Note: the PDK is modified. The flow below ran on ASAP7 with modified .lib files, in which the cells' delays, pin capacitances and power were randomly rescaled. The results are therefore not those of the original ASAP7. The other PDK files (.lef, .gds, wire RC) are unchanged.

**config.mk**
```make
export PLATFORM = asap7
export DESIGN_NAME = util_tx_timestamp_inserter_flat
export DESIGN_NICKNAME = d
export VERILOG_FILES = /design/src/rtl/util_tx_timestamp_pkg.sv /design/src/rtl/util_tx_timestamp_inserter_if.sv /design/src/rtl/util_tx_timestamp_inserter.sv /design/src/flat_wrapper.sv
export SDC_FILE = /design/constraint.sdc
export NUM_CORES = 1
export LEC_CHECK = 0
export BUFFER_PORTS_ARGS = -buffer_cell BUFx3_ASAP7_75t_R
export CORE_UTILIZATION = 57
export CORNER = WC
export CTS_CLUSTER_DIAMETER = 15
export CTS_CLUSTER_SIZE = 12
export DETAILED_ROUTE_END_ITERATION = 16
export HOLD_SLACK_MARGIN = 12.0
export MAX_ROUTING_LAYER = M5
export PLACE_DENSITY = 0.76
export SLEW_MARGIN = 20
export SYNTH_ARGS = -nofsm -noshare
export SYNTH_HDL_FRONTEND = slang
export SYNTH_SLANG_ARGS = --single-unit
export WC_NLDM_LIB_FILES = /design/modified/asap7sc7p5t_AO_RVT_SS_nldm_211120.lib /design/modified/asap7sc7p5t_INVBUF_RVT_SS_nldm_220122.lib /design/modified/asap7sc7p5t_OA_RVT_SS_nldm_211120.lib /design/modified/asap7sc7p5t_SIMPLE_RVT_SS_nldm_211120.lib /design/modified/asap7sc7p5t_SEQ_RVT_SS_nldm_220123.lib
```
**constraint.sdc**
```tcl
# times in ps, capacitances in fF
create_clock -name dma_clk -period 4490 [get_ports dma_clk]
set_input_delay 898 -clock dma_clk [delete_from_list [all_inputs] [get_ports dma_clk]]
set_output_delay 898 -clock dma_clk [all_outputs]
set_load 1 [all_outputs]
```
**src/rtl/util_tx_timestamp_pkg.sv**
```systemverilog
// Shared definitions for the TX timestamp framing path.
// Contents: timestamp width, inserter FSM state encodings, block-width helper.
package util_tx_timestamp_pkg;

  localparam int unsigned TS_WIDTH = 64;

  // Inserter FSM state encodings
  localparam logic [2:0] ST_IDLE   = 3'd0;
  localparam logic [2:0] ST_HDR    = 3'd1;
  localparam logic [2:0] ST_TS     = 3'd2;
  localparam logic [2:0] ST_DATA   = 3'd3;
  localparam logic [2:0] ST_BYPASS = 3'd4;

  // Bits per stream block
  function automatic int unsigned blk_width(input int unsigned nch,
                                            input int unsigned spc,
                                            input int unsigned sdw);
    return nch * spc * sdw;
  endfunction

endpackage

```
**src/rtl/util_tx_timestamp_inserter_if.sv**
```systemverilog
// DMA-style stream bundle: valid/ready handshake, transfer-active flag, data.
// master drives valid/xfer_req/data and samples ready; slave is the mirror.
interface util_tx_timestamp_inserter_if #(
  parameter int unsigned DW = 64
);

  logic          valid;
  logic          ready;
  logic          xfer_req;
  logic [DW-1:0] data;

  modport master (output valid, output xfer_req, output data, input ready);
  modport slave  (input valid, input xfer_req, input data, output ready);

endinterface

```
**src/rtl/util_tx_timestamp_inserter.sv**
```systemverilog
// Re-frames a TX DMA stream whose first block carries a 64-bit start timestamp
// into timestamp block + timestamp_every data blocks, repeated.
// Ports:
//   dma_clk, dma_resetn   clock, synchronous active-low reset
//   timestamp_every       data blocks per period (0 = bypass), sampled at transfer start
//   samples_per_block     per-channel samples per block, sampled at transfer start
//   inserted_count        timestamp blocks emitted since reset (wraps)
//   s_axis                DMA input stream (slave)
//   m_axis                output stream to util_upack2_timestamp (master)
module util_tx_timestamp_inserter
  import util_tx_timestamp_pkg::*;
#(
  parameter int unsigned NUM_OF_CHANNELS     = 4,
  parameter int unsigned SAMPLES_PER_CHANNEL = 1,
  parameter int unsigned SAMPLE_DATA_WIDTH   = 16
) (
  input  logic                          dma_clk,
  input  logic                          dma_resetn,
  input  logic [31:0]                   timestamp_every,
  input  logic [7:0]                    samples_per_block,
  output logic [31:0]                   inserted_count,
  util_tx_timestamp_inserter_if.slave   s_axis,
  util_tx_timestamp_inserter_if.master  m_axis
);

  localparam int unsigned DW = blk_width(NUM_OF_CHANNELS, SAMPLES_PER_CHANNEL, SAMPLE_DATA_WIDTH);

  if (DW < TS_WIDTH) begin : g_dw_check
    $error("util_tx_timestamp_inserter: block width %0d is narrower than the timestamp", DW);
  end

  logic [2:0]          state, state_nxt;
  logic [31:0]         every_q, cnt;
  logic [TS_WIDTH-1:0] step_q, ts_q;
  logic                m_valid, m_xfer_req;
  logic [DW-1:0]       m_data;
  logic                load_c, s_ready_c, s_hs_c, beat_c, last_c;

  assign load_c = !m_valid || m_axis.ready;
  assign s_hs_c = s_axis.valid && s_ready_c;
  assign last_c = (cnt == every_q - 32'd1);

  // Input accept: header sink in HDR, follows the output register in DATA/BYPASS
  always_comb begin
    s_ready_c = 1'b0;
    case (state)
      ST_HDR:             s_ready_c = 1'b1;
      ST_DATA, ST_BYPASS: s_ready_c = load_c;
      default:            s_ready_c = 1'b0;
    endcase
  end

  // Next state and output-register load strobe
  always_comb begin
    state_nxt = state;
    beat_c    = 1'b0;
    case (state)
      ST_IDLE: begin
        if (s_axis.xfer_req) state_nxt = (timestamp_every == 32'd0) ? ST_BYPASS : ST_HDR;
      end
      ST_HDR: begin
        if (s_hs_c) state_nxt = ST_TS;
      end
      ST_TS: begin
        beat_c = load_c;
        if (load_c) state_nxt = ST_DATA;
      end
      ST_DATA: begin
        beat_c = s_hs_c;
        if (s_hs_c && last_c) state_nxt = ST_TS;
      end
      ST_BYPASS: begin
        beat_c = s_hs_c;
      end
      default: state_nxt = ST_IDLE;
    endcase
    // Transfer end or abort wins from any state
    if (!s_axis.xfer_req) state_nxt = ST_IDLE;
  end

  // State register
  always_ff @(posedge dma_clk) begin
    if (!dma_resetn) state <= ST_IDLE;
    else             state <= state_nxt;
  end

  // Output register, timestamp accumulator and period counter
  always_ff @(posedge dma_clk) begin
    if (!dma_resetn) begin
      m_valid        <= 1'b0;
      m_data         <= '0;
      m_xfer_req     <= 1'b0;
      inserted_count <= 32'd0;
      every_q        <= 32'd0;
      step_q         <= '0;
      ts_q           <= '0;
      cnt            <= 32'd0;
    end else begin
      m_xfer_req <= s_axis.xfer_req;

      // A beat still pending when the transfer ends is dropped
      if (!s_axis.xfer_req) begin
        m_valid <= 1'b0;
      end else if (beat_c) begin
        m_valid <= 1'b1;
        m_data  <= (state == ST_TS) ? DW'(ts_q) : s_axis.data;
      end else if (m_axis.ready) begin
        m_valid <= 1'b0;
      end

      // Configuration snapshot; the multiply stays off the data path
      if (state == ST_IDLE && s_axis.xfer_req) begin
        every_q <= timestamp_every;
        step_q  <= TS_WIDTH'(timestamp_every) * TS_WIDTH'(samples_per_block);
      end

      if (state == ST_HDR && s_hs_c && s_axis.xfer_req)
        ts_q <= s_axis.data[TS_WIDTH-1:0];

      if (state == ST_TS && load_c && s_axis.xfer_req) begin
        ts_q           <= ts_q + step_q;
        cnt            <= 32'd0;
        inserted_count <= inserted_count + 32'd1;
      end

      if (state == ST_DATA && s_hs_c && s_axis.xfer_req)
        cnt <= cnt + 32'd1;
    end
  end

  assign s_axis.ready    = s_ready_c;
  assign m_axis.valid    = m_valid;
  assign m_axis.data     = m_data;
  assign m_axis.xfer_req = m_xfer_req;

endmodule
```
**src/flat_wrapper.sv**
```systemverilog
// flat-port wrapper written by rule: the top's interface ports become plain ports
module util_tx_timestamp_inserter_flat import util_tx_timestamp_pkg::*;
#(
  parameter int unsigned NUM_OF_CHANNELS     = 4,
  parameter int unsigned SAMPLES_PER_CHANNEL = 1,
  parameter int unsigned SAMPLE_DATA_WIDTH   = 16
)
  (dma_clk, dma_resetn, timestamp_every, samples_per_block, inserted_count, s_axis_valid, s_axis_xfer_req, s_axis_data, s_axis_ready, m_axis_valid, m_axis_xfer_req, m_axis_data, m_axis_ready);
  util_tx_timestamp_inserter_if s_axis_i ();
  util_tx_timestamp_inserter_if m_axis_i ();
  input  logic dma_clk;
  input  logic dma_resetn;
  input  logic [31:0] timestamp_every;
  input  logic [7:0] samples_per_block;
  output logic [31:0] inserted_count;
  input wire logic [$bits(s_axis_i.valid)-1:0] s_axis_valid;
  input wire logic [$bits(s_axis_i.xfer_req)-1:0] s_axis_xfer_req;
  input wire logic [$bits(s_axis_i.data)-1:0] s_axis_data;
  output wire logic [$bits(s_axis_i.ready)-1:0] s_axis_ready;
  output wire logic [$bits(m_axis_i.valid)-1:0] m_axis_valid;
  output wire logic [$bits(m_axis_i.xfer_req)-1:0] m_axis_xfer_req;
  output wire logic [$bits(m_axis_i.data)-1:0] m_axis_data;
  input wire logic [$bits(m_axis_i.ready)-1:0] m_axis_ready;
  assign s_axis_i.valid = s_axis_valid;
  assign s_axis_i.xfer_req = s_axis_xfer_req;
  assign s_axis_i.data = s_axis_data;
  assign s_axis_ready = s_axis_i.ready;
  assign m_axis_valid = m_axis_i.valid;
  assign m_axis_xfer_req = m_axis_i.xfer_req;
  assign m_axis_data = m_axis_i.data;
  assign m_axis_i.ready = m_axis_ready;
  util_tx_timestamp_inserter #(.NUM_OF_CHANNELS(NUM_OF_CHANNELS), .SAMPLES_PER_CHANNEL(SAMPLES_PER_CHANNEL), .SAMPLE_DATA_WIDTH(SAMPLE_DATA_WIDTH)) u_core (.dma_clk(dma_clk), .dma_resetn(dma_resetn), .timestamp_every(timestamp_every), .samples_per_block(samples_per_block), .inserted_count(inserted_count), .s_axis(s_axis_i), .m_axis(m_axis_i));
endmodule
```
**asap7_excerpts/config.mk**
```make
# Excerpt of asap7/config.mk
# A value set with ?= is a default, which the design's own settings replace.
export DONT_USE_CELLS          = *x1p*_ASAP7* *xp*_ASAP7*
export DONT_USE_CELLS          += SDF* ICG*
export PLACE_DENSITY ?= 0.60
export MIN_ROUTING_LAYER       ?= M2
export MIN_CLK_ROUTING_LAYER   ?= M4
export MAX_ROUTING_LAYER       ?= M7
```
**asap7_excerpts/tech.lef**
```lef
# Excerpt of asap7/lef/asap7_tech_1x_201209.lef
LAYER M2
  TYPE ROUTING ;
  DIRECTION HORIZONTAL ;
  WIDTH 0.018 ;
  PITCH 0.045 0.036 ;
END M2
LAYER M3
  TYPE ROUTING ;
  DIRECTION VERTICAL ;
  PITCH 0.036 ;
  WIDTH 0.018 ;
END M3
LAYER M4
  TYPE ROUTING ;
  DIRECTION HORIZONTAL ;
  PITCH 0.048 ;
  WIDTH 0.024 ;
END M4
LAYER M5
  TYPE ROUTING ;
  DIRECTION VERTICAL ;
  PITCH 0.048 ;
  WIDTH 0.024 ;
END M5
LAYER M6
  TYPE ROUTING ;
  DIRECTION HORIZONTAL ;
  PITCH 0.064 ;
  WIDTH 0.032 ;
END M6
LAYER M7
  TYPE ROUTING ;
  DIRECTION VERTICAL ;
  PITCH 0.064 ;
  WIDTH 0.032 ;
  TYPE ROUTING ;
  DIRECTION VERTICAL ;
END M7
# Excerpt of asap7/lef/asap7sc7p5t_28_R_1x_220121a.lef
SITE asap7sc7p5t
  CLASS CORE ;
  SIZE 0.054 BY 0.270 ;
END asap7sc7p5t
```
**asap7_excerpts/setRC.tcl**
```tcl
# Excerpt of asap7/setRC.tcl
# Resistance in kohm and capacitance in fF, per um of wire. Final timing uses extracted values instead.
set_layer_rc -layer M2 -resistance 4.62311E-02 -capacitance 1.84542E-01
set_layer_rc -layer M3 -resistance 3.63251E-02 -capacitance 1.53955E-01
set_layer_rc -layer M4 -resistance 2.03083E-02 -capacitance 1.89434E-01
set_layer_rc -layer M5 -resistance 1.93005E-02 -capacitance 1.71593E-01
set_layer_rc -layer M6 -resistance 1.18619E-02 -capacitance 1.76146E-01
set_layer_rc -layer M7 -resistance 1.25311E-02 -capacitance 1.47030E-01
set_wire_rc -signal -resistance 3.23151E-02 -capacitance 1.73323E-01
set_wire_rc -clock -resistance 5.13971E-02 -capacitance 1.44549E-01
```
**asap7_excerpts/modified/cells.lib**
```liberty
/* Modified .lib (not the original ASAP7 values) */
/* Excerpt of the modified library that the flow read. Cells: for some kinds of gate, the type with
   the most total area after synthesis of the first run. Some cells of the worst setup path after
   synthesis of the first run are included. Some of that path's arcs have their delay table, with
   only the index points near the path's slews and loads. Of an arc's conditions, only those that
   set its delay on the path are kept. The other tables are samples, cut to their first index
   points. Units and nominal conditions, the same in each file, are given once. Everything else is
   left out. */
/* /design/modified/asap7sc7p5t_AO_RVT_SS_nldm_211120.lib (modified) */
library (asap7sc7p5t_AO_RVT_SS_nldm_211120) {
  delay_model : table_lookup;
  capacitive_load_unit (1,ff);
  leakage_power_unit : "1pW";
  time_unit : "1ps";
  voltage_unit : "1V";
  nom_voltage : 0.63;
  lu_table_template (delay_template_7x7_x1) {
    variable_1 : input_net_transition;
    variable_2 : total_output_net_capacitance;
  }
  cell (AO21x1_ASAP7_75t_R) {
    area : 0.08748;
    leakage_power () {
      value : 1132.85;
    }
    pin (Y) {
      direction : output;
      function : "(A1 * A2) + (B)";
      timing () {
        related_pin : "A2";
        timing_sense : positive_unate;
        timing_type : combinational;
        cell_fall (delay_template_7x7_x1) {
          index_1 ("20, 40");
          index_2 ("0.72, 1.44, 2.88");
          values ( \
            "32.0474, 36.5308, 44.2787", \
            "37.6832, 42.1072, 49.8752" \
          );
        }
      }
    }
    pin (A1) {
      direction : input;
      capacitance : 0.674003;
    }
    pin (A2) {
      direction : input;
      capacitance : 0.69201;
    }
    pin (B) {
      direction : input;
      capacitance : 0.693175;
    }
  }
}
/* /design/modified/asap7sc7p5t_INVBUF_RVT_SS_nldm_220122.lib (modified) */
library (asap7sc7p5t_INVBUF_RVT_SS_nldm_211120) {
  lu_table_template (delay_template_7x7_x1) {
    variable_1 : input_net_transition;
    variable_2 : total_output_net_capacitance;
  }
  cell (BUFx2_ASAP7_75t_R) {
    area : 0.0729;
    leakage_power () {
      value : 1621.87;
    }
    pin (Y) {
      direction : output;
      function : "A";
      timing () {
        related_pin : "A";
        timing_sense : positive_unate;
        timing_type : combinational;
        cell_rise (delay_template_7x7_x1) {
          index_1 ("10, 20");
          index_2 ("1.44, 2.88, 5.76");
          values ( \
            "22.3586, 26.8818, 35.0088", \
            "25.4124, 29.8948, 38.1139" \
          );
        }
      }
    }
    pin (A) {
      direction : input;
      capacitance : 0.481175;
    }
  }
  cell (INVx1_ASAP7_75t_R) {
    area : 0.04374;
    leakage_power () {
      value : 473.796;
    }
    pin (Y) {
      direction : output;
      function : "!A";
      timing () {
        related_pin : "A";
        timing_sense : negative_unate;
        timing_type : combinational;
        cell_fall (delay_template_7x7_x1) {
          index_1 ("20, 40, 80");
          index_2 ("0.72, 1.44, 2.88");
          values ( \
            "12.522, 16.2274, 22.8032", \
            "16.8851, 22.1215, 30.0087", \
            "22.7711, 30.3196, 41.3861" \
          );
        }
      }
    }
    pin (A) {
      direction : input;
      capacitance : 0.509314;
    }
  }
}
/* /design/modified/asap7sc7p5t_OA_RVT_SS_nldm_211120.lib (modified) */
library (asap7sc7p5t_OA_RVT_SS_nldm_211120) {
  lu_table_template (delay_template_7x7_x1) {
    variable_1 : input_net_transition;
    variable_2 : total_output_net_capacitance;
  }
  cell (OA211x2_ASAP7_75t_R) {
    area : 0.11664;
    leakage_power () {
      value : 1975.35;
    }
    pin (Y) {
      direction : output;
      function : "(A1 * B * C) + (A2 * B * C)";
    }
    pin (A1) {
      direction : input;
      capacitance : 0.411791;
    }
    pin (A2) {
      direction : input;
      capacitance : 0.438077;
    }
    pin (B) {
      direction : input;
      capacitance : 0.332097;
    }
    pin (C) {
      direction : input;
      capacitance : 0.341392;
    }
  }
  cell (OA21x2_ASAP7_75t_R) {
    area : 0.10206;
    pin (Y) {
      direction : output;
      function : "(A1 * B) + (A2 * B)";
      timing () {
        related_pin : "A2";
        timing_sense : positive_unate;
        timing_type : combinational;
        cell_fall (delay_template_7x7_x1) {
          index_1 ("10, 20, 40");
          index_2 ("1.44, 2.88");
          values ( \
            "41.2627, 47.0863", \
            "44.2719, 50.101", \
            "51.0941, 56.894" \
          );
        }
      }
    }
    pin (A1) {
      direction : input;
      capacitance : 0.466835;
    }
    pin (A2) {
      direction : input;
      capacitance : 0.494061;
    }
    pin (B) {
      direction : input;
      capacitance : 0.483763;
    }
  }
}
/* /design/modified/asap7sc7p5t_SIMPLE_RVT_SS_nldm_211120.lib (modified) */
library (asap7sc7p5t_SIMPLE_RVT_SS_nldm_211120) {
  lu_table_template (delay_template_7x7_x1) {
    variable_1 : input_net_transition;
    variable_2 : total_output_net_capacitance;
  }
  power_lut_template (power_template_7x7_x1) {
    variable_1 : input_transition_time;
    variable_2 : total_output_net_capacitance;
  }
  cell (AND2x2_ASAP7_75t_R) {
    area : 0.08748;
    leakage_power () {
      value : 1106.65;
    }
    pin (Y) {
      direction : output;
      function : "(A * B)";
      timing () {
        related_pin : "B";
        timing_sense : positive_unate;
        timing_type : combinational;
        cell_fall (delay_template_7x7_x1) {
          index_1 ("20, 40");
          index_2 ("1.44, 2.88");
          values ( \
            "35.394, 40.3299", \
            "42.9553, 47.8007" \
          );
        }
      }
      internal_power () {
        related_pin : "B";
        rise_power (power_template_7x7_x1) {
          index_1 ("5, 10, 20");
          index_2 ("1.44, 2.88, 5.76");
          values ( \
            "0.19161, 0.199959, 0.207374", \
            "0.189267, 0.197063, 0.20468", \
            "0.184367, 0.191587, 0.198779" \
          );
        }
      }
    }
    pin (A) {
      direction : input;
      capacitance : 0.398271;
    }
    pin (B) {
      direction : input;
      capacitance : 0.436445;
    }
  }
  cell (FAx1_ASAP7_75t_R) {
    area : 0.20412;
    leakage_power () {
      value : 2270.52;
    }
    pin (CON) {
      direction : output;
      function : "(!A * !B) + (!A * !CI) + (!B * !CI)";
      timing () {
        related_pin : "CI";
        timing_sense : negative_unate;
        timing_type : combinational;
        when : "(A * !B)";
        cell_fall (delay_template_7x7_x1) {
          index_1 ("20, 40");
          index_2 ("0.72, 1.44");
          values ( \
            "34.585, 43.5997", \
            "44.0351, 53.1793" \
          );
        }
      }
      internal_power () {
        related_pin : "CI";
        when : "(!A * B)";
        rise_power (power_template_7x7_x1) {
          index_1 ("5, 10");
          index_2 ("0.72, 1.44, 2.88");
          values ( \
            "0.185355, 0.186015, 0.186884", \
            "0.184225, 0.185365, 0.186451" \
          );
        }
      }
    }
    pin (SN) {
      direction : output;
      function : "(A * B * !CI) + (A * !B * CI) + (!A * B * CI) + (!A * !B * !CI)";
    }
    pin (A) {
      direction : input;
      capacitance : 1.88319;
    }
    pin (B) {
      direction : input;
      capacitance : 2.06054;
    }
    pin (CI) {
      direction : input;
      capacitance : 1.56363;
    }
  }
  cell (NAND2x1_ASAP7_75t_R) {
    area : 0.08748;
    leakage_power () {
      value : 520.149;
    }
    pin (Y) {
      direction : output;
      function : "(!A) + (!B)";
      timing () {
        related_pin : "A";
        timing_sense : negative_unate;
        timing_type : combinational;
        cell_rise (delay_template_7x7_x1) {
          index_1 ("5, 10, 20");
          index_2 ("0.72, 1.44");
          values ( \
            "16.9077, 22.269", \
            "18.7649, 24.1722", \
            "22.7609, 28.1353" \
          );
        }
      }
    }
    pin (A) {
      direction : input;
      capacitance : 1.23012;
    }
    pin (B) {
      direction : input;
      capacitance : 1.22951;
    }
  }
  cell (NOR2x1_ASAP7_75t_R) {
    area : 0.08748;
    leakage_power () {
      value : 1054.97;
    }
    pin (Y) {
      direction : output;
      function : "(!A * !B)";
      timing () {
        related_pin : "A";
        timing_sense : negative_unate;
        timing_type : combinational;
        cell_rise (delay_template_7x7_x1) {
          index_1 ("5, 10, 20");
          index_2 ("0.72, 1.44, 2.88");
          values ( \
            "17.8492, 23.8013, 35.5757", \
            "19.9383, 25.9346, 37.7573", \
            "23.5548, 29.5959, 41.4906" \
          );
        }
      }
    }
    pin (A) {
      direction : input;
      capacitance : 1.01542;
    }
    pin (B) {
      direction : input;
      capacitance : 1.03211;
    }
  }
  cell (OR2x2_ASAP7_75t_R) {
    area : 0.08748;
    leakage_power () {
      value : 1537.39;
    }
    pin (Y) {
      direction : output;
      function : "(A) + (B)";
    }
    pin (A) {
      direction : input;
      capacitance : 0.430461;
    }
    pin (B) {
      direction : input;
      capacitance : 0.443007;
    }
  }
  cell (OR4x1_ASAP7_75t_R) {
    area : 0.10206;
    pin (Y) {
      direction : output;
      function : "(A) + (B) + (C) + (D)";
      timing () {
        related_pin : "C";
        timing_sense : positive_unate;
        timing_type : combinational;
        cell_fall (delay_template_7x7_x1) {
          index_1 ("20, 40");
          index_2 ("0.72, 1.44");
          values ( \
            "82.1808, 91.0106", \
            "87.0209, 95.8437" \
          );
        }
      }
    }
    pin (A) {
      direction : input;
      capacitance : 0.504129;
    }
    pin (B) {
      direction : input;
      capacitance : 0.463991;
    }
    pin (C) {
      direction : input;
      capacitance : 0.460326;
    }
    pin (D) {
      direction : input;
      capacitance : 0.477701;
    }
  }
  cell (XNOR2x2_ASAP7_75t_R) {
    area : 0.16038;
    leakage_power () {
      value : 2197.57;
    }
    pin (Y) {
      direction : output;
      function : "(A * B) + (!A * !B)";
      timing () {
        related_pin : "B";
        timing_sense : negative_unate;
        timing_type : combinational;
        when : "!A";
        cell_rise (delay_template_7x7_x1) {
          index_1 ("10, 20");
          index_2 ("1.44, 2.88");
          values ( \
            "35.9312, 40.2259", \
            "38.3603, 42.6484" \
          );
        }
      }
    }
    pin (A) {
      direction : input;
      capacitance : 0.830016;
    }
    pin (B) {
      direction : input;
      capacitance : 0.790088;
    }
  }
}
/* /design/modified/asap7sc7p5t_SEQ_RVT_SS_nldm_220123.lib (modified) */
library (asap7sc7p5t_SEQ_RVT_SS_nldm_220123) {
  lu_table_template (delay_template_7x7) {
    variable_1 : input_net_transition;
    variable_2 : total_output_net_capacitance;
  }
  power_lut_template (passive_power_template_7x1) {
    variable_1 : input_transition_time;
  }
  cell (DFFHQNx1_ASAP7_75t_R) {
    area : 0.2916;
    leakage_power () {
      value : 2077.84;
    }
    pin (QN) {
      direction : output;
      function : "IQN";
      timing () {
        related_pin : "CLK";
        timing_sense : non_unate;
        timing_type : rising_edge;
        cell_rise (delay_template_7x7) {
          index_1 ("5, 10, 20");
          index_2 ("0.72, 1.44, 2.88");
          values ( \
            "76.4718, 84.9535, 98.8419", \
            "78.4776, 86.9535, 100.848", \
            "82.5626, 91.0331, 104.923" \
          );
        }
      }
    }
    pin (CLK) {
      direction : input;
      capacitance : 0.544898;
      internal_power () {
        when : "(!D * !QN)";
        fall_power (passive_power_template_7x1) {
          index_1 ("5, 10");
          values ( \
            "0.667927, 0.664815" \
          );
        }
      }
    }
    pin (D) {
      direction : input;
      capacitance : 0.640166;
    }
    ff (IQN,IQNN) {
      clocked_on : "CLK";
      next_state : "!D";
    }
  }
}
```
Results with the modified .lib:
# Word level (Yosys, flattened, before mapping)
# Index checks and enable logic that the tools add are counted.
[totals]
wordCells = 57
out_inout_bits = 99
inputBits = 109
regBits = 269
[op_classes]
n_mux = 14
n_eq_ne = 8
multipliers = 1
bitwise = 1
reduce_logical = 20
addsub = 4
[ops]
columns = ["operator", "n"]
rows = [
  ["2-to-1 mux 64 bit", 3],
  ["adder 32 x 1 -> 32 bit (second input constant)", 2],
  ["adder 64 x 40 -> 64 bit", 1],
  ["2-to-1 mux 32 bit", 2],
  ["multiplier 32 x 8 -> 40 bit", 1],
  ["== test 32 bit", 1],
  ["zero test 32 bit", 1],
  ["subtractor 32 x 1 -> 32 bit (second input constant)", 1],
  ["one-hot mux 3 bit (5 select lines)", 1],
  ["2-to-1 mux 3 bit", 4],
  ["logical AND 1 bit", 9],
  ["== test 3 x 2 -> 1 bit (second input constant)", 2],
  ["!= test 2 x 1 -> 1 bit (second input constant)", 3],
  ["nonzero test 2 bit", 3],
  ["one-hot mux 1 bit (2 select lines)", 2],
  ["AND reduction 2 bit", 2],
  ["AND reduction 4 bit", 1],
  ["== test 3 x 1 -> 1 bit (second input constant)", 1],
  ["== test 3 bit (second input constant)", 1],
  ["zero test 3 bit", 1],
  ["2-to-1 mux 1 bit", 2],
  ["OR reduction 2 bit", 1],
  ["zero test 1 bit", 1],
  ["logical OR 1 bit", 1],
  ["NOT 1 bit", 1],
]

# Depth between registers and ports, before layout
# Gate-level depths: netlist of the first run.
[depth]
word_depth = 8
ltp_mapped = 23
mapped_depth_nobuf = 19

# Worst setup path before layout of the first run
# No wires, ideal clock.
[synth_path]
path_type = "input -> register"
startpoint = "input samples_per_block[3]"
endpoint = "register u_core.step_q[25]"
required_ps = 4459.7
setup_time_ps = 30.3
n_path_buf = 4
slack_ps = 2291.4
stages = 23
arrival_ps = 2168.3
cell_sequence = "BUFx2 -> BUFx2 -> BUFx2 -> AND2x2 -> FAx1 -> INVx1 -> FAx1 -> INVx1 -> FAx1 -> INVx1 -> FAx1 -> OA22x2 -> OR4x1 -> OA31x2 -> OA211x2 -> AO21x1 -> MAJx2 -> OA21x2 -> OA21x2 -> OA21x2 -> XNOR2x2 -> OA211x2 -> BUFx2"
[synth_via]
elab_chain_cells = 1
[synth_rtl]
columns = ["item", "line", "source"]
rows = [
  ["start, declared", "flat_wrapper.sv:14", "input logic [7:0] samples_per_block;"],
  ["multiplier 32 x 8 -> 40 bit", "util_tx_timestamp_inserter.sv:114", "step_q <= TS_WIDTH'(timestamp_every) * TS_WIDTH'(samples_per_block);"],
  ["end signal, assigned", "util_tx_timestamp_inserter.sv:114", ""],
  ["end, declared", "util_tx_timestamp_inserter.sv:34", "logic [TS_WIDTH-1:0] step_q, ts_q;"],
]
# Every way passes these cells.
# A chain may end at the register's enable or synchronous reset.

# Final worst setup path of the first run
# Ends and elaborated chain as after synthesis.

# The excerpt's cells in the synthesized netlist of the first run
[synth_cell_usage]
columns = ["cell", "n", "area_um2"]
rows = [
  ["DFFHQNx1", 269, 78.440],
  ["FAx1", 178, 36.333],
  ["AND2x2", 321, 28.081],
  ["BUFx2", 368, 26.827],
  ["INVx1", 498, 21.783],
  ["OA211x2", 180, 20.995],
  ["XNOR2x2", 127, 20.368],
  ["AO21x1", 226, 19.770],
  ["NAND2x1", 183, 16.009],
  ["OA21x2", 123, 12.553],
  ["NOR2x1", 113, 9.885],
  ["OR2x2", 94, 8.223],
  ["OR4x1", 35, 3.572],
  ["types not in the excerpt (26)", 559, 67.855],
  ["all cells", 3274, 370.696],
]

# Cell delays on the worst setup path before layout of the first run
# No wires, ideal clock.
[synth_path_start]
path_type = "input -> register"
input_arrival_ps = 898.0
[synth_arcs]
columns = ["cell", "arc", "edge_in_out", "in_slew_ps", "fanout", "output_load_fF", "arc_delay_ps"]
rows = [
  ["BUFx2", "A->Y", "fall->fall", 0.0, 5, 3.02, 26.4],
  ["BUFx2", "A->Y", "fall->fall", 19.2, 10, 5.25, 37.2],
  ["BUFx2", "A->Y", "fall->fall", 28.1, 10, 5.95, 41.5],
  ["AND2x2", "B->Y", "fall->fall", 31.0, 1, 1.88, 41.1],
  ["FAx1", "A->CON", "fall->rise", 18.5, 1, 0.51, 42.4],
  ["FAx1", "CON->SN", "rise->fall", 68.7, 1, 0.51, 38.2],
  ["INVx1", "A->Y", "fall->rise", 46.4, 1, 1.56, 27.4],
  ["FAx1", "CI->CON", "rise->fall", 32.6, 1, 0.51, 37.9],
  ["FAx1", "CON->SN", "fall->rise", 46.4, 1, 0.51, 37.3],
  ["INVx1", "A->Y", "rise->fall", 70.9, 1, 2.06, 32.9],
  ["FAx1", "B->CON", "fall->rise", 35.1, 1, 0.51, 51.4],
  ["FAx1", "CON->SN", "rise->fall", 71.7, 1, 0.51, 39.0],
  ["[2 not listed]", "--", "--", "--", "--", "--", "--"],
  ["OA22x2", "B2->Y", "fall->fall", 134.0, 2, 0.92, 76.9],
  ["OR4x1", "C->Y", "fall->fall", 22.3, 1, 0.42, 79.0],
  ["OA31x2", "B1->Y", "fall->fall", 26.9, 1, 0.34, 47.9],
  ["OA211x2", "C->Y", "fall->fall", 16.6, 4, 2.97, 72.3],
  ["AO21x1", "A2->Y", "fall->fall", 35.6, 1, 0.99, 38.1],
  ["MAJx2", "C->Y", "fall->fall", 17.7, 2, 1.21, 61.2],
  ["OA21x2", "A2->Y", "fall->fall", 30.0, 2, 1.21, 46.7],
  ["OA21x2", "A2->Y", "fall->fall", 18.5, 2, 1.32, 43.3],
  ["OA21x2", "A2->Y", "fall->fall", 19.1, 1, 0.71, 41.0],
  ["XNOR2x2", "B->Y", "fall->rise", 15.8, 1, 0.44, 34.4],
  ["OA211x2", "A2->Y", "rise->rise", 10.7, 1, 0.48, 38.0],
  ["BUFx2", "A->Y", "rise->rise", 17.6, 1, 0.64, 22.2],
]
[synth_path_end]
arrival_ps = 2168.3
required_ps = 4459.7
slack_ps = 2291.4

Results with the modified .lib:
==> results of run 1 <==
-- per-layer routing --
| layer | global-route usage | up-vias | part of all wire |
|---|---|---|---|
| M7 | - | - | 0 |
| M6 | - | 0 | 0 |
| M5 | 0.02501 | 0 | 0.030 |
| M4 | 0.01878 | 173 | 0.11 |
| M3 | 0.2363 | 1752 | 0.47 |
| M2 | 0.3066 | 14260 | 0.38 |
| M1 | - | 9820 | - |
-- state kept, by name (all words and copies together) (netlist names) --
name,cells
u_core.inserted_count,32
u_core.m_axis.valid,1
u_core.cnt,32
u_core.state,3
u_core.m_axis.xfer_req,1
u_core.ts_q,64
u_core.step_q,40
u_core.every_q,32
u_core.m_axis.data,64
-- stage by stage --
stage / utilization / worst slack [ps] / hold WS (ps)
after detailed placement: 0.5750 / 2241 / 111.4
after floorplan: - / 2291 / 107.7
final: 0.5892 / 2358 / 112.5
after global routing: 0.5892 / 2306 / 118.2
after global placement: 0.5739 / 2274 / 109.7
after CTS: 0.5879 / 2360 / 112.7
-- synthesized netlist by cell type, drive strengths merged (99+ instances only) --
cell type  count  area (um2)
AND2         321       28.08
AO21         226       19.77
BUF          372       27.24
DFFHQN       269       78.44
FA           178       36.33
INV          498       21.78
NAND2        183       16.01
NOR2         113       9.885
OA21         123       12.55
OA211        180       21.00
XNOR2        127       20.37
XOR2          99       15.88
-- worst max-delay path, cell delays in order --
cell and delay [ps]:
BUFx3 59, AND2x2 62, AND3x1 49, FAx1 148, XOR2x2 62, FAx1 227
INVx1 56, FAx1 80, MAJx2 94, OA21x2 45, OA21x2 46, OA211x2 68
AO21x1 40, MAJx2 63, OA21x2 48, OA21x2 44, OA21x2 42, XNOR2x2 35
OA211x2 39
-- power groups by stage --
stage,clock (mW),combinational [mW],sequential [mW]
floorplan,0,0.197,0.101
global placement,0,0.207,0.103
detailed placement,0,0.213,0.103
CTS,0.0769,0.213,0.101
global route,0.0790,0.225,0.101
finish,0.0765,0.216,0.101
-- final cells by class --
type,instances,area [um2],share of cell area
flip-flops and latches,269,78.44,0.2062
multi-input cells,2135,243.3,0.6396
repair buffers,247,21.58,0.05674
clock buffers,27,8.223,0.02162
well taps,236,6.882,0.01809
inverters,498,21.80,0.05731
clock inverters,1,0.1458,0.0003834
-- cell families (layout without fill, tap and decap cells) --
logic type,after synthesis,count (layout),share of synthesized area
buffers and inverters,870,773,0.1322
adders and majority gates,254,254,0.1249
DFF,269,269,0.2116
xor gates and xnor gates,226,226,0.09778
AOI/OAI and AO/OA,668,668,0.1933
and+or+nand+nor,987,987,0.2402
-- worst paths after layout --
check,slack [ps],depth (start not counted),end
max,2358,19,u_core.step_q[25]
min,112,1,u_core.cnt[31]
max reg2reg,3274,11,u_core.inserted_count[31]
min reg2reg,112,1,u_core.cnt[31]
==> key figures, run 1 <==
Floorplan
  – Site row count: 94
  – CORE AREA: 645.5 um2
  – Initial core utilization: 0.5743
  – Total I/O pin count: 208
  – Width of the die: 27.50 um
  – Area of the die: 756.3 um2
  – Die Y-Extent: 27.50 um

Clock network
  – Clk buf depth: 3
  – Clock-pin transition on the worst setup and hold timing paths: 16 ps
  – Number of buffers added to fix hold violations after cts: 0
  – Count of cells resized by post-cts repair: 0
  – Library cell used as clock root buffer: BUFx8
  – Clock latency at the later pin of the worst-skew pair: 114 ps
  – Clock Sinks: 269
  – Number of buffers added for setup after CTS: 0
  – CTS tree: built
  – Number of H-tree branching levels: 1
  – Number of clock buffers inserted by TritonCTS: 26

Power and ir drop
  – Switching power share of the total: 0.2987
  – Total power per unit cell area: 1036 nW/um2
  – Standby leakage power: 3469 nW
  – Pwr Total: 394.0 uW
  – Part of the total power dissipated in sequential elements: 0.256
  – Worst ir drop on vdd: 0.0005557 V
  – Switch Pwr: 117.7 uW
  – Part of the power in combinational logic: 0.549
  – P_int: 272.8 uW
  – Clock power frac: 0.194

Min path
  – Worst hold path type: flip-flop to flip-flop
  – Hold Startpoint: u_core.cnt[31]

Timing
  – RSZ-0062 raised after global routing: no
  – Worst slew margin relative to its limit: 0.2639
  – Final critical-path share of the clock period: 0.4749
  – Endpoints failing setup: 0
  – Final sum of negative setup slack: 0 ps
  – Count of endpoints failing hold in the final timing report: 0
  – Maximum operating frequency: 469.0 MHz
  – Largest clock skew in the final design: 12.77 ps
  – Slew of the pin with the lowest slew margin: 235.5 ps
  – Final number of max-transition violations: 0
  – Min Tclk post-route: 2132 ps

Detailed routing
  – DRT M2 WL: 2.957 mm
  – Starting DRT DRC Count: 777
  – Routed wirelength normalized by instance count: 2.260 um
  – Length of routed M3 wiring: 3.637 mm
  – M4 wire length: 885 um
  – Antenna-violating nets left: 0
  – Routed wire length: 7.714 mm
  – Pre-Repair DR Iteration Count: 4
  – Routed vias: 26010
  – Ratio of routed vias to standard cells: 7.619
  – DRC violations left: 0

Synth
  – Synthesized area per cell: 0.1132 um2
  – Yosys cell types: 39
  – Sequential cell area fraction in the yosys report: 0.2116
  – Gate count of the mapped netlist: 3274
  – YS warnings: 1
  – Share of synthesized flip-flops with an asynchronous set or reset: 0
  – Number of nets in the synthesized netlist: 3561
  – Seq cells post-synth: 269
  – Synth Flop Type: DFFHQNx1
  – Total standard cell area after synthesis: 370.7 um2

Finish
  – Total non-filler cell area in the finished layout: 380.3 um2
  – Layout cell share with drive strength beyond 1: 0.4136
  – Final net count: 3464
  – Growth of design area from synthesis to finish: 2.596%
  – Commonest cells after routing, fill and taps aside: 497 x INVx1, 321 x AND2x2, 269 x DFFHQNx1
  – Final-layout fill cell count: 3354
  – Number of standard cells in the layout, taps in and fillers out: 3413
  – N_diodes: 0
  – Most common library cell in the layout ignoring fill and taps: INVx1

Placement
  – Detailed-placement wirelength estimate: 5.923 mm
  – PortBufs: 207
  – Number of placed cells counting well taps: 3374
  – Final weighted congestion of routability-driven global placement: 0.6608
  – Cell area after placement: 371.1 um2

Worst setup path
  – Largest driver fanout on the critical path: 32
  – Launch point of the worst reg-to-reg path: u_core.state[2]
  – Timing startpoint of the critical path: samples_per_block[3]
  – CP Launch Type: primary input
  – Arrival time at the worst endpoint: 2212 ps
  – Kind of critical path: primary input to flip-flop
  – Kind of end point of the critical path: flip-flop
  – Required time reported for the critical path endpoint: 4570 ps

Run status
  – Outcome: complete, no violations

Global route
  – Wire length of the first global-routing pass: 12.19 mm
  – Total routing resource utilization after global routing: 0.1566
  – Vias in the first global route: 23990
  – Final global-route overflow total: 0
  – Pin count of the biggest net entering global routing: 113

Run
  – Maximum capacitance violations: 0
(Power assumes the default switching activity.)
==> run 2: changes to the inputs <==
==> constraint.sdc (replaced) <==
# times in ps, capacitances in fF
create_clock -name dma_clk -period 1990 [get_ports dma_clk]
set_input_delay 398 -clock dma_clk [delete_from_list [all_inputs] [get_ports dma_clk]]
set_output_delay 398 -clock dma_clk [all_outputs]
set_load 1 [all_outputs]
Results with the modified .lib:
==> key figures, run 2 (synthesized netlist as in run 1, its figures left out) <==
Power and ir drop
  – Part of the total power dissipated in sequential elements: 0.258
  – Part of the power in combinational logic: 0.549
  – Standby leakage power: 3474 nW
  – Switch Pwr: 267.9 uW
  – Switching power share of the total: 0.3042
  – Worst ir drop on vdd: 0.001146 V
  – Total power per unit cell area: 2314 nW/um2
  – Clock power frac: 0.193
  – P_int: 609.1 uW

Finish
  – Commonest cells after routing, fill and taps aside: 497 x INVx1, 321 x AND2x2, 269 x DFFHQNx1
  – Area of combinational cells with multiple inputs: 243.3 um2
  – Final-layout fill cell count: 3337
  – Core occupancy in the finished layout: 0.5894
  – Growth of design area from synthesis to finish: 2.635%
  – Sequential cell area: 78.44 um2
  – Layout cell share with drive strength beyond 1: 0.4129
  – N_diodes: 0
  – Number of standard cells in the layout, taps in and fillers out: 3409
  – Most common library cell in the layout ignoring fill and taps: INVx1
  – Final net count: 3460

Worst setup path
  – Required time reported for the critical path endpoint: 2070 ps
  – Kind of end point of the critical path: flip-flop
  – Launch point of the worst reg-to-reg path: u_core.state[2]
  – Worst r2r dst: u_core.inserted_count[31]
  – Arrival time at the worst endpoint: 1721 ps
  – CP Launch Type: primary input
  – Length in cells of the worst reg-to-reg path: 11
  – Kind of critical path: primary input to flip-flop
  – Worst setup slack for register-to-register paths: 769 ps
  – Largest driver fanout on the critical path: 32

Min path
  – Cell depth of the worst min-delay path: 1
  – Worst hold path type: flip-flop to flip-flop
  – Hold Path End: u_core.cnt[31]
  – Hold Startpoint: u_core.cnt[31]

Clock network
  – Library cell used as clock root buffer: BUFx8
  – Number of H-tree branching levels: 1
  – Number of buffers added for setup after CTS: 0
  – Count of cells resized by post-cts repair: 0
  – CTS tree: built
  – Clock-pin transition on the worst setup and hold timing paths: 17 ps
  – Clk buf depth: 3
  – Clock latency at the later pin of the worst-skew pair: 115 ps
  – Clock Sinks: 269
  – Number of buffers added to fix hold violations after cts: 0
  – Number of clock buffers inserted by TritonCTS: 26

Run
  – Maximum capacitance violations: 0

Timing
  – Count of endpoints failing hold in the final timing report: 0
  – RSZ-0062 raised after global routing: no
  – Slew of the pin with the lowest slew margin: 253.3 ps
  – Largest clock skew in the final design: 13.30 ps
  – Final sum of negative setup slack: 0 ps
  – Endpoints failing setup: 0
  – Final critical-path share of the clock period: 0.8247
  – Min Tclk post-route: 1641 ps
  – Worst hold slack: 111.8 ps
  – Maximum operating frequency: 609.4 MHz
  – Final number of max-transition violations: 0
  – Worst slew margin relative to its limit: 0.2085

Placement
  – Number of placed cells counting well taps: 3370
  – PortBufs: 207
  – Detailed-placement wirelength estimate: 5.947 mm
  – Final weighted congestion of routability-driven global placement: 0.6634

Detailed routing
  – Ratio of routed vias to standard cells: 7.655
  – Pre-Repair DR Iteration Count: 4
  – Antenna-violating nets left: 0
  – Starting DRT DRC Count: 700
  – Routed wire length: 7.774 mm
  – Routed wirelength normalized by instance count: 2.280 um
  – Routed vias: 26100
  – DRC violations left: 0

Global route
  – Total routing resource utilization after global routing: 0.1572
  – Vias in the first global route: 24210
  – Wire length of the first global-routing pass: 12.26 mm
  – Pin count of the biggest net entering global routing: 110
  – Final global-route overflow total: 0

Run status
  – Outcome: complete, no violations

Floorplan
  – Total I/O pin count: 208
  – Site row count: 94
  – Width of the die: 27.50 um
  – Area of the die: 756.3 um2
  – Die Y-Extent: 27.50 um
  – CORE AREA: 645.5 um2
  – Initial core utilization: 0.5743
[run 2: area by class of cell]
cell class              count  share of cell area
well taps                 236             0.01809
flip-flops and latches    269              0.2062
inverters                 498             0.05729
repair buffers            243             0.05737
clock buffers              26             0.02077
multi-input cells        2135              0.6394
clock inverters             2           0.0009580
[run 2: per-layer routing]
layer	routed length (um)	part of all wire	GRT usage	vias to the layer above
M5	226	0.029	0.02370	0
M1	-	-	-	9815
M6	0	0	-	0
M3	3709	0.48	0.2432	1685
M2	2959	0.38	0.2985	14430
M4	879	0.11	0.02247	171
M7	0	0	-	-
[run 2: how the worst max path moves through the flow]
stage	startpoint	endpoint
floorplan	samples_per_block[3]	u_core.step_q[25]
global placement	samples_per_block[7]	u_core.step_q[38]
detailed placement	samples_per_block[7]	u_core.step_q[25]
global route	samples_per_block[7]	u_core.step_q[25]
finish	samples_per_block[7]	u_core.step_q[25]
CTS	samples_per_block[7]	u_core.step_q[25]
[run 2: power groups by stage]
stage	combinational (mW)	sequential [mW]	clock, mW
4_1_cts	0.476	0.227	0.171
2_1_floorplan	0.441	0.228	0
5_1_grt	0.503	0.228	0.175
3_5_place_dp	0.476	0.232	0
6_report	0.483	0.227	0.170
3_3_place_gp	0.465	0.232	0
[run 2: critical path: stages]
cell and delay [ps]:
BUFx3 55, AND2x2 59, FAx1 81, INVx1 34
FAx1 94, INVx1 34, FAx1 93, INVx1 35
FAx1 216, OA22x2 96, OR4x1 86, OA31x2 51
OA211x2 75, AO21x1 40, MAJx2 63, OA21x2 47
OA21x2 44, OA21x2 42, XNOR2x2 35, OA211x2 40
[run 2: stage by stage]
| stage | instance area, um2 | total power, mW | setup WS (ps) |
|---|---|---|---|
| after global placement | 370.5 | 0.6966 | 277.8 |
| after floorplan | 370.7 | 0.6686 | 291.4 |
| after CTS | 379.2 | 0.8743 | 359.2 |
| after global routing | 380.5 | 0.9054 | 307.1 |
| after detailed placement | 370.9 | 0.7079 | 242.9 |
| final | 380.5 | 0.8805 | 348.9 |
==> run 3: changes to the inputs <==
==> constraint.sdc (replaced) <==
# times in ps, capacitances in fF
create_clock -name dma_clk -period 1640 [get_ports dma_clk]
set_input_delay 328 -clock dma_clk [delete_from_list [all_inputs] [get_ports dma_clk]]
set_output_delay 328 -clock dma_clk [all_outputs]
set_load 1 [all_outputs]
Results with the modified .lib:
==> key figures, run 3 (synthesized netlist as in run 1, its figures left out) <==
Clock network
  – Clock latency at the later pin of the worst-skew pair: 116 ps
  – Clock-pin transition on the worst setup and hold timing paths: 15 ps
  – Number of buffers added for setup after CTS: 0
  – Clock Sinks: 269
  – Count of cells resized by post-cts repair: 0
  – Number of buffers added to fix hold violations after cts: 0
  – CTS tree: built
  – Number of H-tree branching levels: 1
  – Clk buf depth: 3
  – Library cell used as clock root buffer: BUFx8
  – Number of clock buffers inserted by TritonCTS: 26

Min path
  – Hold Path End: u_core.cnt[31]
  – Worst hold path type: flip-flop to flip-flop
  – Cell depth of the worst min-delay path: 1
  – Hold Startpoint: u_core.cnt[31]

Finish
  – Number of standard cells in the layout, taps in and fillers out: 3424
  – Most common library cell in the layout ignoring fill and taps: INVx1
  – Layout cell share with drive strength beyond 1: 0.4156
  – Growth of design area from synthesis to finish: 3.072%
  – Commonest cells after routing, fill and taps aside: 497 x INVx1, 321 x AND2x2, 269 x DFFHQNx1
  – N_diodes: 0
  – Final net count: 3475

Placement
  – PortBufs: 207
  – Final weighted congestion of routability-driven global placement: 0.6492
  – Detailed-placement wirelength estimate: 5.924 mm
  – Number of placed cells counting well taps: 3384

Worst setup path
  – Arrival time at the worst endpoint: 1604 ps
  – Length in cells of the worst reg-to-reg path: 11
  – Largest driver fanout on the critical path: 18
  – Kind of critical path: primary input to flip-flop
  – CP Launch Type: primary input
  – Worst r2r dst: u_core.inserted_count[31]
  – Launch point of the worst reg-to-reg path: u_core.state[2]
  – Worst setup slack for register-to-register paths: 432 ps
  – Required time reported for the critical path endpoint: 1721 ps
  – Kind of end point of the critical path: flip-flop

Global route
  – Total routing resource utilization after global routing: 0.1553
  – Pin count of the biggest net entering global routing: 125
  – Wire length of the first global-routing pass: 12.13 mm
  – Final global-route overflow total: 0
  – Vias in the first global route: 23840

Power and ir drop
  – Total power per unit cell area: 2800 nW/um2
  – Standby leakage power: 3515 nW
  – Clock power frac: 0.193
  – Switch Pwr: 323.4 uW
  – Part of the power in combinational logic: 0.549
  – Part of the total power dissipated in sequential elements: 0.258
  – P_int: 742.7 uW
  – Worst ir drop on vdd: 0.001350 V
  – Switching power share of the total: 0.3023

Floorplan
  – Initial core utilization: 0.5743
  – Die Y-Extent: 27.50 um
  – Area of the die: 756.3 um2
  – Width of the die: 27.50 um
  – Total I/O pin count: 208
  – CORE AREA: 645.5 um2
  – Site row count: 94

Timing
  – Largest clock skew in the final design: 13.76 ps
  – Worst slew margin relative to its limit: 0.2342
  – Count of endpoints failing hold in the final timing report: 0
  – Maximum operating frequency: 656.9 MHz
  – Final critical-path share of the clock period: 0.9282
  – Final sum of negative setup slack: 0 ps
  – Endpoints failing setup: 0
  – Min Tclk post-route: 1522 ps
  – RSZ-0062 raised after global routing: no
  – Slew of the pin with the lowest slew margin: 245.1 ps
  – Final number of max-transition violations: 0

Detailed routing
  – M4 wire length: 817 um
  – Pre-Repair DR Iteration Count: 4
  – Routed wirelength normalized by instance count: 2.254 um
  – Antenna-violating nets left: 0
  – Starting DRT DRC Count: 634
  – Ratio of routed vias to standard cells: 7.620
  – DRC violations left: 0
  – DRT M2 WL: 2.986 mm
  – Routed wire length: 7.719 mm
  – Length of routed M3 wiring: 3.711 mm
  – Routed vias: 26090

Run
  – Maximum capacitance violations: 0

Run status
  – Outcome: complete, no violations
## run 3: cell count changes in the layout (fill, tap and decap cells not counted), sizes merged
cell and change:
BUF +15
## run 3: area by class of cell
class | count | area (um2)
inverter | 498 | 21.80
fill | 3326 | 263.4
clock buffer | 26 | 7.902
sequential | 269 | 78.44
tap | 236 | 6.882
timing repair buffer | 258 | 23.44
multi-input combinational | 2135 | 243.3
clock inverter | 2 | 0.3645
## run 3: power groups by stage
stage	Clock (mW)	Sequential [mW]	Combinational, mW
after CTS	0.207	0.276	0.579
after floorplan	0	0.277	0.534
after global routing	0.213	0.276	0.610
final	0.206	0.276	0.588
after detailed placement	0	0.281	0.579
after global placement	0	0.281	0.567
## run 3: how the worst max path moves through the flow
| stage | from | endpoint | slack, ps | depth (start not counted) |
|---|---|---|---|---|
| after global placement | samples_per_block[2] | u_core.step_q[25] | 29 | 21 |
| final | samples_per_block[2] | u_core.step_q[25] | 118 | 21 |
| after floorplan | samples_per_block[3] | u_core.step_q[25] | 11 | 23 |
| after detailed placement | samples_per_block[2] | u_core.step_q[25] | 10 | 21 |
| after global routing | samples_per_block[2] | u_core.step_q[25] | 76 | 20 |
| after CTS | samples_per_block[2] | u_core.step_q[38] | 128 | 20 |
## run 3: through the flow
stage	util	area, um2	power (mW)	hold slack, ps	setup slack (ps)
3_3_place_gp	0.5755	371.5	0.8478	111.8	28.67
3_5_place_dp	0.5762	372.0	0.8598	113.3	9.845
4_1_cts	0.5890	380.2	1.062	115.4	128.4
5_1_grt	0.5919	382.1	1.099	116.4	76.19
6_report	0.5919	382.1	1.070	114.6	117.7
2_1_floorplan	-	370.7	0.8106	107.7	11.41
## run 3: layer usage
metal / share of wire / global-route usage / up-vias
M2: 0.39 / 0.3012 / 14440
M6: 0 / - / 0
M3: 0.48 / 0.2407 / 1643
M7: 0 / - / -
M5: 0.026 / 0.02128 / 0
M1: - / - / 9845
M4: 0.11 / 0.01701 / 167
## run 3: critical path, stage by stage
cell and delay, ps:
BUFx3 37, BUFx3 53, AND2x2 50, FAx1 88
INVx1 31, FAx1 81, INVx1 35, FAx1 96
INVx1 33, FAx1 178, OR2x2 96, MAJx2 68
OA211x2 64, AO21x1 43, AO21x1 41, MAJx2 64
OA21x2 49, OA21x2 44, OA21x2 42, XNOR2x2 35
OA211x2 39
